[src/rtl/quad_pkg.sv]
// Shared types and helpers for the quadrature decoder: state encoding and
// the Gray-to-cycle-position mapping used to classify transitions.
package quad_pkg;

   localparam int unsigned POS_W_DEFAULT = 4;

   typedef enum logic [2:0] {
      INIT,
      Q00,
      Q01,
      Q11,
      Q10
   } quad_state_e;

   function automatic quad_state_e ab_to_state(input logic [1:0] ab);
      quad_state_e s;
      unique case (ab)
         2'b00:   s = Q00;
         2'b01:   s = Q01;
         2'b11:   s = Q11;
         default: s = Q10;
      endcase
      return s;
   endfunction

   function automatic logic [1:0] state_to_ab(input quad_state_e s);
      logic [1:0] ab;
      case (s)
         Q01:     ab = 2'b01;
         Q11:     ab = 2'b11;
         Q10:     ab = 2'b10;
         default: ab = 2'b00;
      endcase
      return ab;
   endfunction

   // Position of an {A,B} code within the forward cycle 00,01,11,10 (Gray to binary).
   function automatic logic [1:0] cycle_pos(input logic [1:0] ab);
      return {ab[1], ab[1] ^ ab[0]};
   endfunction

endpackage

[src/rtl/sync_2ff.sv]
// Two-flop synchronizer for a single asynchronous bit, with synchronous
// active-high reset.
module sync_2ff (
   input  logic clk_i,
   input  logic reset_i,
   input  logic d_i,
   output logic q_o
);

   logic meta_q, meta_d;
   logic sync_q, sync_d;

   always_comb begin
      meta_d = d_i;
      sync_d = meta_q;
   end

   always_ff @(posedge clk_i) begin
      if (reset_i) begin
         meta_q <= 1'b0;
         sync_q <= 1'b0;
      end else begin
         meta_q <= meta_d;
         sync_q <= sync_d;
      end
   end

   assign q_o = sync_q;

endmodule

[src/rtl/quad_decoder.sv]
// Quadrature decoder: synchronizes A/B, tracks the last {A,B} code and emits
// registered step/dir/pos plus illegal-transition error flags.
module quad_decoder
   import quad_pkg::*;
#(
   parameter int unsigned POS_W = POS_W_DEFAULT
) (
   input  logic             CLK,
   input  logic             reset,
   input  logic             a_in,
   input  logic             b_in,
   input  logic             en,
   input  logic             clr_err,
   output logic             step,
   output logic             dir,
   output logic [POS_W-1:0] pos,
   output logic             err,
   output logic             err_sticky
);

   logic             a_sync, b_sync;
   logic [1:0]       ab;
   logic [1:0]       delta;
   quad_state_e      state_q, state_d;
   logic             step_q, step_d;
   logic             dir_q, dir_d;
   logic [POS_W-1:0] pos_q, pos_d;
   logic             err_q, err_d;
   logic             err_sticky_q, err_sticky_d;

   sync_2ff u_sync_a (
      .clk_i   (CLK),
      .reset_i (reset),
      .d_i     (a_in),
      .q_o     (a_sync)
   );

   sync_2ff u_sync_b (
      .clk_i   (CLK),
      .reset_i (reset),
      .d_i     (b_in),
      .q_o     (b_sync)
   );

   assign ab    = {a_sync, b_sync};
   // 1 = one step forward, 3 = one step back, 2 = both channels flipped.
   assign delta = cycle_pos(ab) - cycle_pos(state_to_ab(state_q));

   always_comb begin
      state_d = ab_to_state(ab);
      step_d  = 1'b0;
      err_d   = 1'b0;
      dir_d   = dir_q;
      pos_d   = pos_q;
      if ((state_q != INIT) && en) begin
         unique case (delta)
            2'd1: begin
               step_d = 1'b1;
               dir_d  = 1'b1;
               pos_d  = pos_q + 1'b1;
            end
            2'd3: begin
               step_d = 1'b1;
               dir_d  = 1'b0;
               pos_d  = pos_q - 1'b1;
            end
            2'd2:    err_d = 1'b1;
            default: ;
         endcase
      end
      err_sticky_d = err_d | (err_sticky_q & ~clr_err);
   end

   always_ff @(posedge CLK) begin
      if (reset) begin
         state_q      <= INIT;
         step_q       <= 1'b0;
         dir_q        <= 1'b0;
         pos_q        <= '0;
         err_q        <= 1'b0;
         err_sticky_q <= 1'b0;
      end else begin
         state_q      <= state_d;
         step_q       <= step_d;
         dir_q        <= dir_d;
         pos_q        <= pos_d;
         err_q        <= err_d;
         err_sticky_q <= err_sticky_d;
      end
   end

   assign step       = step_q;
   assign dir        = dir_q;
   assign pos        = pos_q;
   assign err        = err_q;
   assign err_sticky = err_sticky_q;

endmodule

[config.mk]
export PLATFORM = asap7
export DESIGN_NAME = quad_decoder
export DESIGN_NICKNAME = d
export VERILOG_FILES = /design/src/rtl/quad_pkg.sv /design/src/rtl/sync_2ff.sv /design/src/rtl/quad_decoder.sv
export SDC_FILE = /design/constraint.sdc
export NUM_CORES = 1
export LEC_CHECK = 0
export BUFFER_PORTS_ARGS = -buffer_cell BUFx2_ASAP7_75t_R
export CELL_PAD_IN_SITES_DETAIL_PLACEMENT = 1
export CELL_PAD_IN_SITES_GLOBAL_PLACEMENT = 2
export CORE_MARGIN = 1
export CORE_UTILIZATION = 40
export CORNER = WC
export CTS_BUF_LIST = BUFx4_ASAP7_75t_R
export CTS_CLUSTER_SIZE = 20
export DETAILED_ROUTE_END_ITERATION = 10
export GPL_ROUTABILITY_DRIVEN = 0
export GPL_TIMING_DRIVEN = 0
export PLACE_DENSITY = 0.87
export REMOVE_ABC_BUFFERS = 1
export SKIP_LAST_GASP = 1
export SYNTH_ARGS = -nofsm -noshare
export SYNTH_HDL_FRONTEND = slang
export SYNTH_SLANG_ARGS = --single-unit
[constraint.sdc]
# times in ps, capacitances in fF
create_clock -name CLK -period 770 [get_ports CLK]
set_clock_uncertainty 5 [all_clocks]
set_input_delay 38.5 -clock CLK [delete_from_list [all_inputs] [get_ports CLK]]
set_output_delay 38.5 -clock CLK [all_outputs]
set_load 0.5 [all_outputs]
=== Word level (Yosys, flattened, before mapping) ===
Index checks and enable logic that the tools add are counted.

* Output and inout port bits: 8
* Logic and storage cells: 41
* Register bits: 15
* Input bits: 6

* Muxes and demuxes: 7
* Bitwise logic cells: 6
* Add/subtract/negate cells: 3
* Equal/unequal tests: 8
* Reductions and logical operators: 7

{| class="wikitable"
|+ Operators with widths
! cell !! number
|-
| case mux 3 bit (3 select lines) || 1
|-
| case mux 4 bit (2 select lines) || 1
|-
| == test 2 bit (second input constant) || 3
|-
| == test 3 x 2 -> 1 bit (second input constant) || 2
|-
| case mux 2 bit (3 select lines) || 1
|-
| adder 4 x 1 -> 4 bit (second input constant) || 1
|-
| == test 2 x 1 -> 1 bit (second input constant) || 2
|-
| OR reduction 2 bit || 2
|-
| subtractor 4 x 1 -> 4 bit (second input constant) || 1
|-
| == test 3 bit (second input constant) || 1
|-
| two-way mux 1 bit || 3
|-
| nonzero test 3 bit || 1
|-
| logical NOT 2 bit || 1
|-
| NOT 1 bit || 2
|-
| case mux 1 bit (2 select lines) || 1
|-
| AND reduction 2 bit || 1
|-
| nonzero test 2 bit || 1
|-
| subtractor 2 bit || 1
|-
| bitwise XOR 1 bit || 2
|-
| bitwise AND 1 bit || 1
|-
| logical AND 1 bit || 1
|-
| bitwise OR 1 bit || 1
|}

=== Logic depth before layout (Yosys ltp) ===
Gate-level depths: netlist of the first run.

* Word-level depth: 8
* Gate-level depth with buffers: 10
* Mapped depth without buffers: 9

=== By module ===
Synthesis of the first run repeated with hierarchy kept, for this count alone.

* Cell total of the unflattened synthesis: 99
* Area total of the unflattened synthesis: 12.976 um^2

{| class="wikitable"
|+ Modules (own cells, without submodules)
! module !! area each (um^2) !! seq. area each (um^2) !! times used !! cells an instance
|-
| quad_decoder || 11.139 || 3.208 || 1 || 87
|-
| sync_2ff || 0.919 || 0.583 || 2 || 6
|}

=== Worst setup path before layout of the first run ===
No wires, ideal clock.

* Path type: reg2reg
* Start point: register u_sync_a.sync_q (netlist: u_sync_a.q_o)
* End point: register pos_q[2] (netlist: pos[2])
* Clock period less this slack: 508.9 ps
* Required time: 735.3 ps
* Cell stages (with the launch flop): 10
* Library setup time: 29.7 ps
* Arrival time: 474.2 ps
* Setup slack: 261.1 ps
* Path buffers: 0
* Path through: DFFHQNx1 -> INVx1 -> OR4x2 -> AO21x1 -> NAND3x1 -> FAx1 -> INVx1 -> AOI211x1 -> OR4x2 -> NAND2x2

* Longest elaborated chain between the ends: 5
* Elaborated cells on any way between the ends: 7
* Those cells by class: add/sub (1); eq/ne (2); mux (1); bitwise (1); reduce/logical (2)

{| class="wikitable"
|+ RTL lines
! element !! RTL line !! source
|-
| start: declaration || sync_2ff.sv:11 || <nowiki>logic sync_q, sync_d;</nowiki>
|-
| start signal: assignment || sync_2ff.sv:24 || <nowiki>sync_q <= sync_d;</nowiki>
|-
| bitwise XOR 1 bit || quad_pkg.sv:39 || <nowiki>return {ab[1], ab[1] ^ ab[0]};</nowiki>
|-
| subtractor 2 bit (*) || quad_decoder.sv:47 || <nowiki>assign delta = cycle_pos(ab) - cycle_pos(state_to_ab(state_q));</nowiki>
|-
| == test 2 bit or == test 2 x 1 -> 1 bit (tied branches) || quad_decoder.sv:56 || <nowiki>unique case (delta)</nowiki>
|-
| nonzero test 2 bit (no line) || - ||
|-
| AND reduction 2 bit (no line) || - ||
|-
| end signal: assignment || quad_decoder.sv:86 || <nowiki>pos_q <= pos_d;</nowiki>
|-
| end: declaration || quad_decoder.sv:27 || <nowiki>logic [POS_W-1:0] pos_q, pos_d;</nowiki>
|}

Every way passes the cells marked *; elsewhere a longest branch is shown, timed or not.
A chain may end at the register's enable or synchronous reset.

=== Worst setup path after layout of the first run ===
Ends and elaborated chain as after synthesis.

==> results_dict.tcl, run 1 <==
set metrics [dict create \
    startpoint_type "flip-flop" \
    wl_um 199 \
    seq_area_frac_synth_pct 34.1 \
    powerDensity_nw_per_um2 2590 \
    die_area_um2 58.7 \
    critPathMaxFanout 5 \
    drc_errors 0 \
    fin_crit_sh_pct 69.9 \
    mappedNetlistArea_um2 12.8 \
    hold_class "in -> reg" \
    start_util_pct 42.3 \
    synth.top_cell.area_share_pct 34.1 \
    outcome "finished clean" \
    antenna_left 0 \
    drv_slew 0 \
    wl_per_cell_um 1.28 \
    p_leak_uw 0.185 \
    cts_buffer_depth 2 \
    yosysTopAreaCell "DFFHQNx1" \
    fmax_ghz 1.86 \
    m4_length_um 10 \
    nNetsFinal 123 \
    clk_pin_slew_worst_paths_ps 29 \
    synth_cell_type_count 29 \
    clkSinkCount 15 \
    power_frac_clock_pct 34.0 \
    die_w_um 7.66 \
    htreeDepth 1 \
    peakVddDrop_mv 1.35 \
    core-area_um2 30.3 \
    worstMarginPinSlew_ps 135 \
    ios 14 \
    cts_setup_buffers 0 \
    crit_arrival_ps 589 \
    yosys_warnings 1 \
    relSlewSlack_pct 57.9 \
    numCtsBuffers 3 \
    viasPerCell 5.31 \
    port_buffers 13 \
    endpoint_kind "flip-flop" \
    path_class "reg -> reg" \
    postSynthCellCount 101 \
    n_antenna_cell 0 \
    switchingPower_uw 9.37 \
    cts_tree "built" \
    post-synth-top-count-cell "INVx1" \
    required_ps 821 \
    area_growth_pct 16.8 \
    insertion_delay_ps 71 \
    drtIter0Drc 17 \
    rsz0062_at_grt "no" \
    finalWorstPathRequiredPeriod_ps 538 \
    tns_ps 0 \
    hpwlAfterDp_um 150 \
    ys_async_sr_fraction_pct 0 \
    synthTopCellsByArea "DFFHQNx1 (34%), AND2x2 (6.1%), INVx1 (5.8%)" \
    synth_ff_type "DFFHQNx1" \
    cts_root_buf "BUFx4" \
    p_int_uw 29.2 \
    avgSynthCellArea_um2 0.127 \
    hold_viol_final 0 \
    power.share.switching_pct 24.2 \
    vias 823 \
    fillCellCount 223 \
    grt_max_degree 12 \
    setup_viol 0 \
    dr_wl_m3_um 96 \
    die_h_um 7.66 \
    grt_pass1_vias 876 \
    maxCapViolations 0 \
    grt_pass1_wl_um 355 \
    synth.top_cells.by_count "INVx1 (17), DFFHQNx1 (15), AND2x2 (9)" \
    largest_reg_flops 4 \
    dr.pass1.iters 3 \
    whs_ps 15.3 \
    power_frac_seq_pct 51.8 \
    wl_m2_um 84 \
    synth_seq_cells 15 \
    grt.overflow.total 0 \
    combPwrFrac_pct 14.2 \
    drive_gt1_share_pct 41.7 \
    track_usage_pct 4.70 \
    row_count 20 \
]
==> placed cells by master, fill, tap and decap left out, drive strengths merged, types with 4 or more instances in the layout <==
cell type,n
NOR2,7
AO21,4
OR3,4
INV,17
AND2,9
DFFHQN,15
AND3,5
BUF,21
==> power groups by stage <==
stage | Clock (µW) | Combinational [µW] | Sequential [µW]
after floorplan | 0 | 4.04 | 20.6
after global placement | 0 | 5.25 | 20.7
after detailed placement | 0 | 5.31 | 20.8
after CTS | 13.4 | 5.59 | 20.1
after global routing | 13.9 | 5.86 | 20.2
final | 13.2 | 5.52 | 20.1
==> kinds of logic after synthesis <==
kind of cell,Yosys count,synth area share (%)
buf+inv,24,10.9
simple gates,41,31.5
xor+xnor,4,5.12
fa+ha+maj,1,1.59
flops,15,34.1
compound gates,16,16.7
==> cell type report <==
class	count	area, µm²	share of cell area [%]
multi-input cells	62	7.04	47.0
flip-flops and latches	15	4.37	29.2
repair buffers	17	1.24	8.28
well taps	40	1.17	7.79
inverters	17	0.744	4.97
clock buffers	4	0.408	2.73
==> path summary, 6_finish.rpt <==
check                  startpoint         endpoint  slack (ps)  cells after the start
setup / recovery     u_sync_a.q_o           pos[2]         232                      9
hold / removal               a_in  u_sync_a.meta_q          15                      3
setup reg to reg     u_sync_a.q_o           pos[2]         232                      9
hold reg to reg   u_sync_b.meta_q     u_sync_b.q_o          69                      1
==> routing by layer <==
layer	up-vias	GRT usage [%]	part of all wire [%]
M7	-	0	0
M6	0	0	0
M5	0	2.38	4.0
M4	11	1.48	5.0
M3	21	9.65	48
M2	436	9.41	42
M1	355	-	-
==> through the flow <==
step                total power [µW]  area [µm²]  utilization, %  setup WS [ps]  instances
floorplan                       24.7        12.2               -            261         94
global placement                26.0        14.3            47.1            235        147
detailed placement              26.1        14.3            47.1            228        147
CTS                             39.1        15.0            49.4            230        155
global route                    39.9        15.0            49.4            210        155
finish                          38.8        15.0            49.4            232        155
==> worst max-delay path, stage by stage (launching register included) <==
cell      delay (ps)
DFFHQNx1         111
INVx1             50
OR4x2             75
AO21x1            42
NAND3x1           44
FAx1              38
INVx1             29
AOI211x1          26
OR4x2             80
NAND2x2           21
==> what timing repair did <==
action,4_1_cts,5_1_grt
gates resized for setup,0,0
hold buffers,4,0
endpoints found under the hold margin,4,0
(Power assumes the default switching activity.)
==> run 2: changes to the inputs <==
- CORE_UTILIZATION: 40 -> 34
- PLACE_DENSITY: 0.87 -> 0.79
- clock period: 770 -> 470 ps (I/O delays scaled with it)
==> results_dict.tcl, run 2 (synthesis results as in run 1) <==
set metrics [dict create \
    outcome "complete, but fails checks" \
    violations "negative setup slack" \
    whs_ps 2.11 \
    cts_tree "built" \
    drv_slew 0 \
    port_buffers 13 \
    drc_errors 0 \
    wl_per_cell_um 1.25 \
    row_count 22 \
    wl_m2_um 85 \
    final_common_cell "BUFx2" \
    drive_gt1_share_pct 56.2 \
    dr_wl_m3_um 119 \
    relSlewSlack_pct 68.3 \
    startpoint_type "flip-flop" \
    cts_root_buf "BUFx4" \
    grt_max_degree 11 \
    wl_um 227 \
    fmax_ghz 2.12 \
    grt.overflow.total 0 \
    critPathMaxFanout 4 \
    hold_viol_final 0 \
    core-area_um2 36.2 \
    die_area_um2 66.2 \
    dp_cells 151 \
    hpwlAfterDp_um 157 \
    dpl_cell_area_um2 14.4 \
    n_antenna_cell 0 \
    track_usage_pct 4.70 \
    fin_crit_sh_pct 101 \
    die_h_um 8.14 \
    vias 919 \
    powerDensity_nw_per_um2 3820 \
    area_growth_pct 32.9 \
    final_area_um2 17.0 \
    drtIter0Drc 5 \
    path_class "reg -> reg" \
    viasPerCell 5.08 \
    seq_area_um2 4.43 \
    worst-r2r-setup-slack_ps -2 \
    htreeDepth 1 \
    maxCapViolations 0 \
    finalWorstPathRequiredPeriod_ps 472 \
    hold_class "in -> reg" \
    fillCellCount 260 \
    ios 14 \
    worstMarginPinSlew_ps 101 \
    finalNonFillerCells 181 \
    clkSinkCount 15 \
    start_util_pct 35.4 \
    largest_reg_flops 4 \
    endpoint_kind "flip-flop" \
    antenna_left 0 \
    crit_arrival_ps 520 \
    insertion_delay_ps 70 \
    peakVddDrop_mv 1.05 \
    required_ps 517 \
    nNetsFinal 145 \
    rsz0062_at_grt "yes" \
    grt_pass1_wl_um 404 \
    setup_viol 1 \
    multi_input_area_um2 7.10 \
    clk_pin_slew_worst_paths_ps 27 \
    numCtsBuffers 3 \
    p_leak_uw 0.230 \
    dr.pass1.iters 2 \
    grt_pass1_vias 959 \
    m4_length_um 15 \
    most-common-layout-cells "BUFx2 (34), INVx1 (15), DFFHQNx1 (11), AND2x2 (9), NOR2x1 (6)" \
    die_w_um 8.14 \
    setup_ws_ps -2.37 \
    cts_buffer_depth 2 \
]
## run 2: cell types whose count changed in the layout (fill, tap and decap cells not counted), moves of 2 or more
cell,delta
INVx1,-2
DFFHQNx2,+4
INVx2,+2
DFFHQNx1,-4
BUFx2,+17
BUFx3,+3
BUFx6f,+2
## run 2: power breakdown
part	leakage, µW	internal (µW)	switching (µW)
sequential	0.0420	31.3	1.02
clock	0.00660	11.9	8.86
combinational	0.181	6.46	5.33
## run 2: final timing paths
| kind | endpoint | startpoint | depth (start not counted) |
|---|---|---|---|
| worst max-delay path | pos[2] | u_sync_b.q_o | 10 |
| worst min-delay path | u_sync_b.meta_q | b_in | 3 |
| worst max register to register | pos[2] | u_sync_b.q_o | 10 |
| worst min register to register | u_sync_a.q_o | u_sync_a.meta_q | 1 |
## run 2: area by class of cell
type | count | area share (%)
multi-input cells | 62 | 41.7
flip-flops and latches | 15 | 26.0
clock buffers | 4 | 2.40
inverters | 17 | 4.54
well taps | 44 | 7.53
repair buffers | 39 | 17.8
## run 2: repair_timing
action / CTS / global route
endpoints found under the hold margin: 7 / 0
pin swaps: 6 / 7
endpoints found under the setup margin: 2 / 1
setup buffers: 18 / 3
hold buffers: 5 / 0
resized for setup: 6 / 2
## run 2: stage by stage
stage                     power, µW  utilization (%)  TNS [ps]  worst slack, ps
after global placement         42.5             39.7     -84.6            -64.8
final                          65.1             47.0     -2.37            -2.37
after detailed placement       42.6             39.7     -93.7            -68.4
after floorplan                40.3                -     -39.3            -39.3
after global routing           67.3             47.0     -22.6            -22.6
after CTS                      65.4             46.1         0            0.461
## run 2: critical path: stages, from the launching register on
cell and delay [ps]:
DFFHQNx2 107, BUFx6f 40, NOR2x2 15, AND3x1 42, OAI21x1 22, NAND3x1 38, FAx1 34, INVx1 28
AOI211x1 23, OR4x2 80, NAND2x2 17
## run 2: metal layers
metal  GRT usage (%)  part of all wire, %
M7                 0                    0
M6                 0                    0
M5              1.43                  3.1
M4              2.11                  6.6
M3              10.2                   52
M2              9.11                   37
==> run 3: changes to the inputs <==
- ABC_AREA: unset -> 1
- CORE_UTILIZATION: 34 -> 33
- PLACE_DENSITY: 0.79 -> 0.78
==> results_dict.tcl, run 3 <==
set metrics [dict create \
    hold_viol_final 1 \
    cts_tree "built" \
    whs_ps -0.276 \
    final_common_cell "BUFx2" \
    cts_root_buf "BUFx4" \
    mappedNetlistArea_um2 11.4 \
    holdPathStages 3 \
    yosysTopAreaCell "DFFHQNx1" \
    wl_m2_um 75 \
    seq_area_frac_synth_pct 38.5 \
    p_leak_uw 0.189 \
    path_class "reg -> reg" \
    cp_num_cells 12 \
    cpMostUsedCell "OAI21x1" \
    fmax_ghz 2.12 \
    rsz0062_at_grt "yes" \
    endpoint_kind "flip-flop" \
    fillCellCount 235 \
    synth.top_cell.area_share_pct 38.5 \
    path_cells "BUFx3 > OAI21x1 > NAND2x2 > XNOR2x1 > INVx3 > OAI21x1 > INVx1 > FAx1 > AOI21x1 > OAI21x1 > AND2x2 > NOR2x2" \
    numCtsBuffers 3 \
    drive_gt1_share_pct 44.3 \
    synth_seq_cells 15 \
    synthTopCellsByArea "DFFHQNx1 (39%), AOI21x1 (9.2%), OAI21x1 (8.2%)" \
    power_uw 65.6 \
    drc_errors 0 \
    clk_pin_slew_worst_paths_ps 29 \
    drtIter0Drc 10 \
    cts_buffer_depth 2 \
    startpoint_type "flip-flop" \
    setup_viol 1 \
    worstMarginPinSlew_ps 123 \
    grt.overflow.total 0 \
    r2r_cells 12 \
    wl_um 191 \
    synth.top_cells.by_count "INVx1 (19), DFFHQNx1 (15), AOI21x1 (9), NOR2x1 (9), OAI21x1 (8)" \
    crit_arrival_ps 518 \
    grt_max_degree 11 \
    antenna_left 0 \
    hpwlAfterDp_um 149 \
    required_ps 517 \
    synth_cell_type_count 19 \
    setup_ws_ps -1.56 \
    post-synth-top-count-cell "INVx1" \
    relSlewSlack_pct 61.6 \
    track_usage_pct 4.48 \
    die_area_um2 61.9 \
    ys_async_sr_fraction_pct 0 \
    maxCapViolations 0 \
    cp_top_family "compound AO/OA/AOI/OAI gates" \
    port_buffers 13 \
    yosys_warnings 1 \
    avgSynthCellArea_um2 0.125 \
    n_antenna_cell 0 \
    row_count 21 \
    synth_ff_type "DFFHQNx1" \
    die_h_um 7.87 \
    nNetsFinal 130 \
    start_util_pct 34.3 \
    area_growth_pct 32.6 \
    vias 779 \
    viasPerCell 4.75 \
    dr.pass1.iters 2 \
    powerDensity_nw_per_um2 4350 \
    postSynthCellCount 91 \
    dr_wl_m3_um 93 \
    most-common-layout-cells "BUFx2 (26), INVx1 (18), DFFHQNx1 (15), AOI21x1 (9)" \
    hold_class "in -> reg" \
    grt_pass1_vias 841 \
    grt_pass1_wl_um 344 \
    htreeDepth 1 \
    largest_reg_flops 4 \
    die_w_um 7.87 \
    finalWorstPathRequiredPeriod_ps 472 \
    peakVddDrop_mv 2.36 \
    critPathMaxFanout 4 \
    drv_slew 0 \
    outcome "complete, but fails checks" \
    critical_path_buf_inv_count 3 \
    ios 14 \
    violations "negative hold slack, negative setup slack" \
    m4_length_um 13 \
    insertion_delay_ps 71 \
    core-area_um2 33.1 \
    crit_slowest_cell "DFFHQNx1" \
    wl_per_cell_um 1.16 \
    fin_crit_sh_pct 100 \
    clkSinkCount 15 \
    cpPeakStageDelay_ps 92 \
]
-- run 3: cell count changes after synthesis, moves of 3 or more --
| cell | delta |
|---|---|
| OR3x1 | -3 |
| AOI211x1 | -3 |
| OAI21x1 | +5 |
| BUFx2 | -4 |
| AND5x1 | -3 |
| AND2x2 | -3 |
| OA21x2 | +4 |
| AOI21x1 | +8 |
| OR2x2 | -3 |
-- run 3: final timing paths --
kind | startpoint | end | slack, ps
worst max-delay path | state_q[1] | pos[2] | -2
worst max register to register | state_q[1] | pos[2] | -2
worst min-delay path | reset | state_q[1] | -0.3
worst min register to register | u_sync_b.meta_q | u_sync_b.q_o | 67
-- run 3: worst reg2reg max path, stage by stage, from the launching register on --
cell and delay, ps:
DFFHQNx1 92, BUFx3 43, OAI21x1 42, NAND2x2 23
XNOR2x1 39, INVx3 17, OAI21x1 19, INVx1 22
FAx1 39, AOI21x1 30, OAI21x1 26, AND2x2 40
NOR2x2 15
-- run 3: power by group --
| part | switching (µW) | internal, µW | leakage, µW |
|---|---|---|---|
| Combinational | 6.29 | 5.65 | 0.143 |
| Clock | 9.45 | 11.9 | 0.00660 |
| Sequential | 0.923 | 31.2 | 0.0399 |
| Total | 16.7 | 48.7 | 0.189 |
-- run 3: per-stage QoR --
| stage | util, % | instances | area, µm² | setup WS, ps | setup TNS (ps) |
|---|---|---|---|---|---|
| after floorplan | - | 90 | 11.3 | -24.5 | -24.5 |
| after global placement | 40.7 | 145 | 13.5 | -48.3 | -59.5 |
| after detailed placement | 40.7 | 145 | 13.5 | -55.1 | -73.2 |
| after CTS | 44.7 | 160 | 14.8 | -4.64 | -4.64 |
| after global routing | 45.5 | 164 | 15.1 | -26.0 | -29.3 |
| final | 45.5 | 164 | 15.1 | -1.56 | -1.56 |
-- run 3: cells by family after synthesis --
logic type,Yosys count,share of synthesized area [%]
AO/OA/AOI/OAI,25,24.3
XOR/XNOR,2,2.95
adder cells (fa/ha/maj),1,1.80
buffers and inverters,23,9.63
flip-flops,15,38.5
AND/OR/NAND/NOR,25,22.8
-- run 3: layer usage --
metal / GRT usage, % / vias up / part of all wire, %
M1: - / 340 / -
M6: 0 / 0 / 0
M2: 8.77 / 407 / 39
M5: 1.51 / 0 / 3.7
M7: 0 / - / 0
M3: 9.57 / 23 / 49
M4: 2.01 / 9 / 6.8
-- run 3: area by class of cell --
type	instances	area, µm²	area share, %
multi-input cells	53	5.95	39.5
repair buffers	28	2.07	13.7
well taps	42	1.22	8.13
inverters	22	1.04	6.87
clock buffers	4	0.408	2.71
flip-flops and latches	15	4.37	29.0
-- run 3: repair_timing --
action	in CTS	in global routing
gates resized for setup	2	0
pin swaps	3	3
endpoints found under the hold margin	8	0
endpoints found under the setup margin	2	2
setup buffers	7	4
cloned	0	0
hold buffers	4	0
